**src/rtl/sequencer_pattern_input_if.sv**
```systemverilog
// Bus between the step-key front end and its user (CPU side / sequencer kbd_in).
// SEQ_PATTERN_LOCK_EN adds the lock signal.
interface sequencer_pattern_input_if;
  logic [7:0] btn_in;
  logic       clr;
  logic       wr_en;
  logic [7:0] wr_data;
  logic [7:0] pattern_out;
  logic       key_evt;
  logic [2:0] key_idx;
`ifdef SEQ_PATTERN_LOCK_EN
  logic       lock;

  modport master (
    output btn_in, clr, wr_en, wr_data, lock,
    input  pattern_out, key_evt, key_idx
  );
  modport slave (
    input  btn_in, clr, wr_en, wr_data, lock,
    output pattern_out, key_evt, key_idx
  );
`else
  modport master (
    output btn_in, clr, wr_en, wr_data,
    input  pattern_out, key_evt, key_idx
  );
  modport slave (
    input  btn_in, clr, wr_en, wr_data,
    output pattern_out, key_evt, key_idx
  );
`endif
endinterface

```
**src/rtl/sequencer_pattern_input.sv**
```systemverilog
// Synchronises and debounces 8 step keys; each clean press toggles a pattern bit.
// Optional SEQ_PATTERN_LOCK_EN: synchronised lock input masks presses.
module sequencer_pattern_input #(
  parameter int unsigned N_KEYS          = 8,
  parameter int unsigned DEBOUNCE_CYCLES = 500000,
  parameter int unsigned CNT_W           = 20
) (
  input logic                      clk,
  input logic                      rst,
  sequencer_pattern_input_if.slave bus
);

  localparam logic [CNT_W-1:0] CntMax = CNT_W'(DEBOUNCE_CYCLES - 1);

  logic [N_KEYS-1:0] s1_q, s2_q;
  logic [N_KEYS-1:0] stable_q, stable_d_q;
  logic [CNT_W-1:0]  cnt_q [N_KEYS];
  logic [N_KEYS-1:0] press;
  logic              any_press;
  logic [2:0]        low_idx;

`ifdef SEQ_PATTERN_LOCK_EN
  logic lock_s1_q, lock_s2_q;
  // Debouncing keeps running while locked, so unlocking with a key held is not a press.
  assign press = lock_s2_q ? '0 : (stable_q & ~stable_d_q);
`else
  assign press = stable_q & ~stable_d_q;
`endif

  assign any_press = |press;

  always_comb begin
    low_idx = bus.key_idx;
    for (int i = N_KEYS - 1; i >= 0; i--) begin
      if (press[i]) low_idx = 3'(i);
    end
  end

  always_ff @(posedge clk) begin
    if (rst) begin
      s1_q            <= '0;
      s2_q            <= '0;
      stable_q        <= '0;
      stable_d_q      <= '0;
      for (int i = 0; i < N_KEYS; i++) cnt_q[i] <= '0;
      bus.pattern_out <= '0;
      bus.key_evt     <= 1'b0;
      bus.key_idx     <= '0;
`ifdef SEQ_PATTERN_LOCK_EN
      lock_s1_q       <= 1'b0;
      lock_s2_q       <= 1'b0;
`endif
    end else begin
      s1_q       <= bus.btn_in;
      s2_q       <= s1_q;
      stable_d_q <= stable_q;
`ifdef SEQ_PATTERN_LOCK_EN
      lock_s1_q  <= bus.lock;
      lock_s2_q  <= lock_s1_q;
`endif
      for (int i = 0; i < N_KEYS; i++) begin
        if (s2_q[i] == stable_q[i]) begin
          cnt_q[i] <= '0;
        end else if (cnt_q[i] == CntMax) begin
          stable_q[i] <= s2_q[i];
          cnt_q[i]    <= '0;
        end else begin
          cnt_q[i] <= cnt_q[i] + 1'b1;
        end
      end

      // Presses coinciding with clr/wr_en are reported but not applied.
      if (bus.clr)        bus.pattern_out <= '0;
      else if (bus.wr_en) bus.pattern_out <= bus.wr_data;
      else                bus.pattern_out <= bus.pattern_out ^ press;

      bus.key_evt <= any_press;
      bus.key_idx <= low_idx;
    end
  end

endmodule

```
**src/flat_wrapper.sv**
```systemverilog
// flat-port wrapper written by rule: the top's interface ports become plain ports
module sequencer_pattern_input_flat 
#(
  parameter int unsigned N_KEYS          = 8,
  parameter int unsigned DEBOUNCE_CYCLES = 500000,
  parameter int unsigned CNT_W           = 20
)
  (clk, rst, bus_btn_in, bus_clr, bus_wr_en, bus_wr_data, bus_pattern_out, bus_key_evt, bus_key_idx);
  sequencer_pattern_input_if bus_i ();
  input logic clk;
  input logic rst;
  input wire logic [$bits(bus_i.btn_in)-1:0] bus_btn_in;
  input wire logic [$bits(bus_i.clr)-1:0] bus_clr;
  input wire logic [$bits(bus_i.wr_en)-1:0] bus_wr_en;
  input wire logic [$bits(bus_i.wr_data)-1:0] bus_wr_data;
  output wire logic [$bits(bus_i.pattern_out)-1:0] bus_pattern_out;
  output wire logic [$bits(bus_i.key_evt)-1:0] bus_key_evt;
  output wire logic [$bits(bus_i.key_idx)-1:0] bus_key_idx;
  assign bus_i.btn_in = bus_btn_in;
  assign bus_i.clr = bus_clr;
  assign bus_i.wr_en = bus_wr_en;
  assign bus_i.wr_data = bus_wr_data;
  assign bus_pattern_out = bus_i.pattern_out;
  assign bus_key_evt = bus_i.key_evt;
  assign bus_key_idx = bus_i.key_idx;
  sequencer_pattern_input #(.N_KEYS(N_KEYS), .DEBOUNCE_CYCLES(DEBOUNCE_CYCLES), .CNT_W(CNT_W)) u_core (.clk(clk), .rst(rst), .bus(bus_i));
endmodule
```
**config.mk**
```make
export PLATFORM = ihp-sg13g2
export DESIGN_NAME = sequencer_pattern_input_flat
export DESIGN_NICKNAME = d
export VERILOG_FILES = /design/src/rtl/sequencer_pattern_input_if.sv /design/src/rtl/sequencer_pattern_input.sv /design/src/flat_wrapper.sv
export SDC_FILE = /design/constraint.sdc
export NUM_CORES = 1
export LEC_CHECK = 0
export BUFFER_PORTS_ARGS = -buffer_cell sg13g2_buf_4
export CAP_MARGIN = 10
export CORE_MARGIN = 20
export CORE_UTILIZATION = 45
export CTS_BUF_LIST = sg13g2_buf_16
export CTS_CLUSTER_DIAMETER = 30
export DETAILED_ROUTE_END_ITERATION = 10
export HOLD_SLACK_MARGIN = 0.03
export PLACE_DENSITY = 0.7
export SLEW_MARGIN = 10
export SYNTH_ARGS = -nofsm -noshare
export SYNTH_HDL_FRONTEND = slang
export SYNTH_SLANG_ARGS = --single-unit
```
**constraint.sdc**
```tcl
create_clock -name clk -period 3.1 [get_ports clk]
set_clock_uncertainty 0.05 [all_clocks]
set_input_delay 0.31 -clock clk [delete_from_list [all_inputs] [get_ports clk]]
set_output_delay 0.31 -clock clk [all_outputs]
set_load 0.05 [all_outputs]
```
# Yosys cells after proc, flatten, opt, wreduce, memory -nomap -nowiden
# Memories as Yosys holds them, arrays and structs flattened.
# Cells that the tools add are included.
word_totals:
  reg_bits: 44
  ramBits: 160
  input_bits: 20
  out_inout_bits: 12
  word_cells: 214
  mem_count: 1
classes:
  n_addsub: 8
  eq_ne: 16
  muxes: 122
  n_bitwise: 35
  reduce_logical: 16
mem_list:
  columns: ["memory", "depth", "word_bits", "rd", "rd_clocked_by_memory_dff", "wr", "line_no", "rtl"]
  rows:
  - ["u_core.cnt_q", 8, 20, 8, 0, 8, "sequencer_pattern_input.sv:17", "logic [CNT_W-1:0] cnt_q [N_KEYS];"]
op_table:
  columns: ["operator", "count"]
  rows:
  - ["20-bit two-way mux", 24]
  - ["20-bit by 1-bit adder with 20-bit output, second input constant", 8]
  - ["20-bit by 19-bit == test with 1-bit output, second input constant", 8]
  - ["1-bit two-way mux", 91]
  - ["1-bit OR", 24]
  - ["2-bit AND reduction", 8]
  - ["3-bit two-way mux", 4]
  - ["8-bit AND", 1]
  - ["1-bit == test", 8]
  - ["8-bit two-way mux", 1]
  - ["1-bit inverter", 8]
  - ["8-bit inverter", 1]
  - ["8-bit OR reduction", 1]
  - ["8-bit XOR", 1]
  - ["7-bit nonzero test", 1]
  - ["6-bit nonzero test", 1]
  - ["5-bit OR reduction", 1]
  - ["2-bit two-way mux", 2]
  - ["4-bit nonzero test", 1]
  - ["2-bit OR reduction", 2]
  - ["3-bit OR reduction", 1]

# Depth between registers and ports, before layout
# Gate-level depths: netlist of run 1.
logic_depth:
  depth_word: 9
  mapped_depth: 9
  mapped_depth_nobuf: 5

# Worst setup path after synthesis of run 1
# No wires, ideal clock.
synth_timing:
  kind: "register to register"
  from: "memory u_core.cnt_q[0][1]"
  to: "memory u_core.cnt_q[0][16]"
  setup_time_ns: 0.121
  t_arrival_ns: 1.103
  required_ns: 2.929
  setup_slack_ns: 1.826
  stages_incl_launch_ff: 9
  path_buffers: 3
  period_less_slack_ns: 1.274
  path_cell_list: "dfrbpq_1 and4_1 buf_1 and4_1 buf_1 buf_2 nand4_1 xor2_1 nor2_1"
synth_lines:
  columns: ["item", "line_no"]
  rows:
  - ["start: declaration", "sequencer_pattern_input.sv:17"]

==> results of run 1 <==
## cell type report
type | instances | area (um^2)
fill | 1844 | 14800
sequential | 204 | 9990
multi-input combinational | 675 | 6990
clock buffer | 81 | 3670
tie | 204 | 1480
timing repair buffer | 65 | 697
clock inverter | 41 | 299
inverter | 19 | 103
## logic make-up after synthesis
family / synth area share, %
simple gates: 24.6
other cells: 0.0413
mux: 0.309
buf+inv: 3.40
xor+xnor: 13.7
flops: 56.8
compound gates: 1.11
## routing by layer
layer   wire [um]  up-vias  share of wire, %  global-route usage [%]
Metal1          -     3763                 -                       -
Metal2      14900     2811                61                    15.9
Metal3       9370       69                38                    8.51
Metal4        320        0               1.3                       0
Metal5          0        -                 0                       0
## power by group
part           internal, W  switching [W]
sequential         0.00359     0.00000660
clock              0.00385        0.00128
combinational    0.0000284      0.0000606
total              0.00746        0.00135
## sequential cells by signal, indices dropped and copies added (netlist names)
signal and cells:
u_core.bus.key_evt 1, u_core.bus.key_idx 3, u_core.bus.pattern_out 8, u_core.cnt_q 160
u_core.s1_q 8, u_core.s2_q 8, u_core.stable_d_q 8, u_core.stable_q 8
## per-stage QoR
step / power [W] / worst slack, ps / instances
4_1_cts: 0.00886 / 1460 / 1289
6_report: 0.00881 / 1460 / 1289
3_3_place_gp: 0.00370 / 1490 / 1167
5_1_grt: 0.00901 / 1290 / 1289
2_1_floorplan: 0.00368 / 1830 / 1158
3_5_place_dp: 0.00370 / 1470 / 1167
## placed cells by master (no fill, tap or decap), types with 4 or more instances in the layout
master    synthesis  layout
or3_1             7       7
tiehi             1     204
nand2b_1         12      12
and2_1           18      18
xor2_1           95      95
and4_1           23      23
o21ai_1           4       4
inv_1            19      36
buf_1            34      34
nor4_1           24      24
and3_1           12      12
inv_2             0      15
nand3_1          37      37
nor2b_1          38      38
buf_4             1      31
nand4_1          48      48
a21oi_1          16      16
nor2_1          181     181
dfrbpq_1        204     204
nand2_1          56      56
inv_4             0       9
buf_16            0      81
nor3_1           20      20
xnor2_1          71      71
## worst max-delay path, stage by stage (launching register included)
cell	delay (ps)
dfrbpq_1	210
nand4_1	250
nor4_1	400
buf_1	260
nand4_1	160
xor2_1	130
nor2_1	60
## worst max-delay path by stage
stage | slack (ps) | end | depth (start not counted)
detailed placement | 1470 | u_core.cnt_q[0][38] | 6
floorplan | 1830 | u_core.cnt_q[0][16] | 8
CTS | 1460 | u_core.cnt_q[0][129] | 7
global placement | 1490 | u_core.cnt_q[0][131] | 7
global route | 1290 | u_core.cnt_q[0][38] | 6
finish | 1460 | u_core.cnt_q[0][38] | 6
==> results_dict.tcl, run 1 <==
set metrics [dict create \
    initial_core_util_pct 46.3 \
    fin_area_um2 23200 \
    whs_path_depth 2 \
    rr_worst_depth 6 \
    area_growth_pct 32.1 \
    drive_gt1_share_pct 10.9 \
    grt_max_degree 17 \
    rows 51 \
    slew_viol_final 0 \
    wl_um 24600 \
    holdBufCountCts 0 \
    ctsResizeCount 0 \
    r2r-end "u_core.cnt_q[0][38]" \
    ant_nets 0 \
    insertion_delay_ps 300 \
    relSlewSlack_pct 83.0 \
    clk_pin_slew_ps 20 \
    fin_util_pct 61.1 \
    ys_seq_area_share_pct 56.8 \
    yosys.area.top_type "dfrbpq_1" \
    timing.final.crit_share_pct 52.8 \
    synth_top_area_share_pct 56.8 \
    place.gp.congestion 0.480 \
    endpoint_kind "register" \
    fp.dieW_um 238 \
    place_area_um2 19300 \
    p_per_area_nw_per_um2 379 \
    tns_ps 0 \
    wl_per_cell_um 19.1 \
    clock-sinks 204 \
    drv_fanout 1 \
    viasPerCell 5.15 \
    fp.coreArea_um2 38000 \
    period_minus_slack_ps 1640 \
    leakagePower_nw 1100 \
    synth_common_cells "dfrbpq_1, nor2_1, xor2_1" \
    grt_pass1_wl_um 41100 \
    grt_pass1_vias 6884 \
    fmax_ghz 0.610 \
    tightest_slew_ps 426 \
    clock_path_buffers 3 \
    root_buffer "buf_16" \
    n_antenna_cell 0 \
    grt_overflow 0 \
    htreeDepth 4 \
    postSynthCellCount 955 \
    cts_setup_buffers 0 \
    irDropWorstVdd_mv 3.58 \
    violations "max-fanout violations" \
    outcome "complete, but fails checks" \
    crit_fanout 8 \
    pin_count 32 \
    syn_area_um2 17600 \
    ys_types 31 \
    setup_viol 0 \
    synth_ff_type "dfrbpq_1" \
    dieArea_um2 56500 \
    dp.final_hpwl_um 17500 \
    drt-pass1-iter-count 4 \
    yosysMostFrequentCell "dfrbpq_1" \
    cts_made_buffers 80 \
    cts_tree "done" \
    grt_usage_pct 5.91 \
    die_y_um 238 \
    maxCapViolCount 0 \
    whs_ps 113 \
    drc 0 \
    ys_warn_count 1 \
    startpoint_type "register" \
    drt-initial-drc-count 256 \
    synthTopCellsByArea "dfrbpq_1, xor2_1, nor2_1" \
    reg2reg_from "u_core.cnt_q[0][20]" \
    dr_total_vias 6643 \
    io_buffer_count 31 \
    cp-startpoint "u_core.cnt_q[0][20]" \
    holdPathEnd "u_core.s1_q[4]" \
    nNetsFinal 1269 \
    path_class "reg -> reg" \
    regToRegSetupSlack_ps 1460 \
    hold_start "bus_btn_in[4]" \
    ys_ff_latch 204 \
    crit_arrival_ps 1760 \
    tap_cells 0 \
    avgSynthCellArea_um2 18.4 \
    hp-class "in -> reg" \
    cp_data_required_time_ps 3220 \
    rsz0062_at_grt "false" \
    hold_viol 0 \
    antenna_found_initial 0 \
]
Note: power is estimated with default switching activity, not from simulation.
==> run 2: changes to the inputs <==
Clock period 3.1 ns to 1.65 ns, I/O delays scaled along.
==> results_dict.tcl, run 2 (same netlist as run 1, synthesis figures left out) <==
set metrics [dict create \
    outcome "complete, but fails checks" \
    violations "max-fanout violations" \
    relSlewSlack_pct 81.5 \
    maxCapViolCount 0 \
    nNetsFinal 1297 \
    drv_fanout 1 \
    slowest_stage "dfrbpq_1" \
    wl_um 25000 \
    ant_nets 0 \
    hp-class "in -> reg" \
    wl_per_cell_um 19.0 \
    place_ws_ps 182 \
    top_register "u_core.cnt_q" \
    rsz0062_at_grt "false" \
    viasPerCell 5.04 \
    netSwitchingPower_w 0.00258 \
    crit_arrival_ps 1600 \
    crit_fanout 7 \
    dp_cells 1180 \
    cpPeakStageDelay_ps 230 \
    comb_power_share_pct 1.2 \
    area_growth_pct 34.6 \
    path_class "reg -> reg" \
    fp.dieW_um 238 \
    place.gp.congestion 0.480 \
    fmax_ghz 0.681 \
    final_cell_mix "dfrbpq_1, tiehi, nor2_1" \
    cp_data_required_time_ps 1780 \
    rows 51 \
    clock_path_buffers 3 \
    largest_reg_flops 160 \
    period_minus_slack_ps 1470 \
    p_seq_share_pct 40.4 \
    sw_frac_of_total_pct 15.4 \
    io_buffer_count 31 \
    die_y_um 238 \
    htreeDepth 4 \
    drt-pass1-iter-count 4 \
    endpoint_kind "register" \
    rr_worst_depth 6 \
    grt_pass1_wl_um 41600 \
    fin_area_um2 23700 \
    slew_viol_final 0 \
    setup_viol 0 \
    drive_gt1_share_pct 11.6 \
    insertion_delay_ps 300 \
    hold_viol 0 \
    p_per_area_nw_per_um2 706 \
    power.internal_w 0.0141 \
    initial_core_util_pct 46.3 \
    root_buffer "buf_16" \
    place_area_um2 19400 \
    leakagePower_nw 1080 \
    clock-sinks 204 \
    dieArea_um2 56500 \
    fp.coreArea_um2 38000 \
    crit_chain "and4_1, and2_1, nand4_1, nand2b_1, buf_1, nor2_1" \
    fin_util_pct 62.2 \
    dp.final_hpwl_um 17400 \
    pin_count 32 \
    clk_pin_slew_ps 20 \
    cts_tree "done" \
    timing.final.crit_share_pct 89.1 \
    tightest_slew_ps 464 \
    grt_overflow 0 \
    stdcell_count 1316 \
    tns_ps 0 \
    antenna_found_initial 0 \
    grt_max_degree 17 \
    grt_pass1_vias 6948 \
    regToRegSetupSlack_ps 180 \
    drc 0 \
    dr_total_vias 6630 \
    pwr-share-clk_pct 58.4 \
    cts_made_buffers 78 \
    whs_path_depth 3 \
    startpoint_type "register" \
    grt_usage_pct 6.01 \
    irDropWorstVdd_mv 12.1 \
    tap_cells 0 \
    drt-initial-drc-count 269 \
    n_antenna_cell 0 \
    setup_ws_ps 181 \
]
[run 2: cell types whose count changed in the layout (fill, tap and decap cells not counted), sizes merged]
cell	previous run	this run
buf	146	160
dlygate4sd3	0	17
inv	60	56
[run 2: worst max-delay path: cells and delay by family (launching register included)]
kind          cells  cell delay, ps
buf+inv           1             200
flops             1             230
simple gates      5             860
[run 2: final cells by class]
| type | count | area [um^2] |
|---|---|---|
| timing repair buffer | 95 | 1090 |
| clock buffer | 82 | 3720 |
| clock inverter | 37 | 294 |
| fill | 1818 | 14400 |
| inverter | 19 | 103 |
| multi-input combinational | 675 | 6990 |
| tie | 204 | 1480 |
| sequential | 204 | 9990 |
[run 2: final timing paths]
check                                    startpoint                  end
worst min-delay path                            rst   u_core.stable_q[7]
worst min register to register       u_core.s1_q[6]       u_core.s2_q[6]
worst max register to register  u_core.cnt_q[0][80]  u_core.cnt_q[0][92]
worst max-delay path            u_core.cnt_q[0][80]  u_core.cnt_q[0][92]
[run 2: power by group through the flow]
stage               clock (W)  sequential, W  combinational [W]
floorplan                   0        0.00680           0.000108
global placement            0        0.00680           0.000163
detailed placement          0        0.00680           0.000164
CTS                   0.00985        0.00675           0.000191
global route           0.0101        0.00675           0.000223
finish                0.00976        0.00675           0.000197
[run 2: metrics by stage]
stage,power [W],hold WS [ps]
CTS,0.0168,87.6
floorplan,0.00691,196
detailed placement,0.00696,198
global route,0.0171,113
finish,0.0167,103
global placement,0.00696,199
[run 2: repair_timing]
action	CTS	global route
hold buffers	17	0
endpoints found under the hold margin	16	0
setup buffers	0	0
gates resized for setup	0	0
endpoints found under the setup margin	0	0
[run 2: layer usage]
layer | GRT usage (%) | wire [um]
Metal5 | 0 | 0
Metal2 | 16.5 | 15300
Metal3 | 8.48 | 9510
Metal4 | 0 | 230
==> run 3: changes to the inputs <==
Settings changed: RECOVER_POWER from default to 100.
==> results_dict.tcl, run 3 (same netlist as run 1, synthesis figures left out) <==
set metrics [dict create \
    outcome "complete, but fails checks" \
    violations "max-fanout violations" \
    fmax_ghz 0.680 \
    tightest_slew_ps 464 \
    leakagePower_nw 1080 \
    root_buffer "buf_16" \
    rsz0062_at_grt "false" \
    clock_path_buffers 3 \
    pin_count 32 \
    drc 0 \
    cpPeakStageDelay_ps 230 \
    metal3WireLength_um 9540 \
    hold_start "bus_wr_en" \
    dp.final_hpwl_um 17400 \
    rows 51 \
    irDropWorstVdd_mv 12.1 \
    crit_arrival_ps 1600 \
    dr_total_vias 6640 \
    tns_ps 0 \
    insertion_delay_ps 300 \
    relSlewSlack_pct 81.5 \
    path_class "reg -> reg" \
    area_growth_pct 33.9 \
    pwr-share-clk_pct 58.4 \
    drt-initial-drc-count 256 \
    cts_made_buffers 78 \
    htreeDepth 4 \
    wl_um 25000 \
    p_per_area_nw_per_um2 709 \
    whs_ps 159 \
    comb_power_share_pct 1.1 \
    place.gp.congestion 0.480 \
    drv_fanout 1 \
    period_minus_slack_ps 1470 \
    cts_tree "done" \
    slew_viol_final 0 \
    dieArea_um2 56500 \
    crit_fanout 7 \
    die_y_um 238 \
    rr_worst_depth 6 \
    viasPerCell 5.05 \
    hp-class "in -> reg" \
    netSwitchingPower_w 0.00258 \
    hold_viol 0 \
    p_seq_share_pct 40.4 \
    maxCapViolCount 0 \
    crit_chain "and4_1, and2_1, nand4_1, nand2b_1, buf_1, nor2_1" \
    startpoint_type "register" \
    drive_gt1_share_pct 9.95 \
    r2r-end "u_core.cnt_q[0][92]" \
    slowest_stage "dfrbpq_1" \
    final_cell_mix "dfrbpq_1, tiehi, nor2_1" \
    grt_pass1_wl_um 41600 \
    endpoint_kind "register" \
    fp.dieW_um 238 \
    ant_nets 0 \
    grt_max_degree 17 \
    wl_per_cell_um 19.0 \
    regToRegSetupSlack_ps 180 \
    grt_usage_pct 6.01 \
    sw_frac_of_total_pct 15.4 \
    dr_wl_metal4_um 221 \
    whs_path_depth 4 \
    power.internal_w 0.0141 \
    tap_cells 0 \
    drt-pass1-iter-count 4 \
    antenna_found_initial 0 \
    timing.final.crit_share_pct 89.1 \
    setup_viol 0 \
    clk_pin_slew_ps 20 \
    largest_reg_flops 160 \
    n_antenna_cell 0 \
    grt_overflow 0 \
    clock-sinks 204 \
    cp_data_required_time_ps 1780 \
    initial_core_util_pct 46.3 \
    io_buffer_count 31 \
    fp.coreArea_um2 38000 \
    nNetsFinal 1297 \
    holdPathEnd "u_core.bus.pattern_out[3]" \
    grt_pass1_vias 6948 \
    reg2reg_from "u_core.cnt_q[0][80]" \
    ctsResizeCount 0 \
    wl_metal2_um 15300 \
    top_register "u_core.cnt_q" \
]
[run 3: layout make-up]
class | count | area (um^2)
multi-input combinational | 675 | 6990
fill | 1829 | 14500
sequential | 204 | 9990
timing repair buffer | 95 | 976
tie | 204 | 1480
inverter | 19 | 103
clock inverter | 37 | 294
clock buffer | 82 | 3720
[run 3: power by group through the flow]
stage	combinational [W]	sequential (W)	clock [W]
2_1_floorplan	0.000108	0.00680	0
3_3_place_gp	0.000163	0.00680	0
3_5_place_dp	0.000164	0.00680	0
4_1_cts	0.000191	0.00675	0.00985
5_1_grt	0.000218	0.00675	0.0101
6_report	0.000192	0.00675	0.00976
[run 3: worst max path at each step]
stage,from,end,depth (start not counted)
5_1_grt,u_core.cnt_q[0][60],u_core.cnt_q[0][77],6
4_1_cts,u_core.cnt_q[0][60],u_core.cnt_q[0][67],6
3_3_place_gp,u_core.cnt_q[0][60],u_core.cnt_q[0][65],6
6_report,u_core.cnt_q[0][80],u_core.cnt_q[0][92],6
3_5_place_dp,u_core.cnt_q[0][60],u_core.cnt_q[0][65],6
2_1_floorplan,u_core.cnt_q[0][1],u_core.cnt_q[0][16],8
[run 3: stage by stage]
step	setup slack (ps)	std cells	instance area, um^2	utilization [%]	total power (W)
2_1_floorplan	376	1158	19100	-	0.00691
3_3_place_gp	205	1180	19400	51.0	0.00696
3_5_place_dp	182	1180	19400	51.0	0.00696
4_1_cts	168	1316	23700	62.2	0.0168
5_1_grt	51.0	1316	23600	61.9	0.0171
6_report	180	1316	23600	61.9	0.0167
[run 3: timing repair]
item                      4_1_cts  5_1_grt
hold buffers                   17        0
setup buffers                   0        0
hold endpoints to repair       16        0
[run 3: per-layer routing]
metal	global-route usage, %	share of wire, %	vias to the layer above
Metal2	16.5	61	2787
Metal3	8.48	38	36
Metal5	0	0	-
Metal4	0	0.88	0
Metal1	-	-	3817
[run 3: worst max-delay path: cells and delay by family, from the launching register on]
kind | cells | cell delay [ps]
AND/OR/NAND/NOR | 5 | 860
buffers and inverters | 1 | 200
flip-flops | 1 | 230
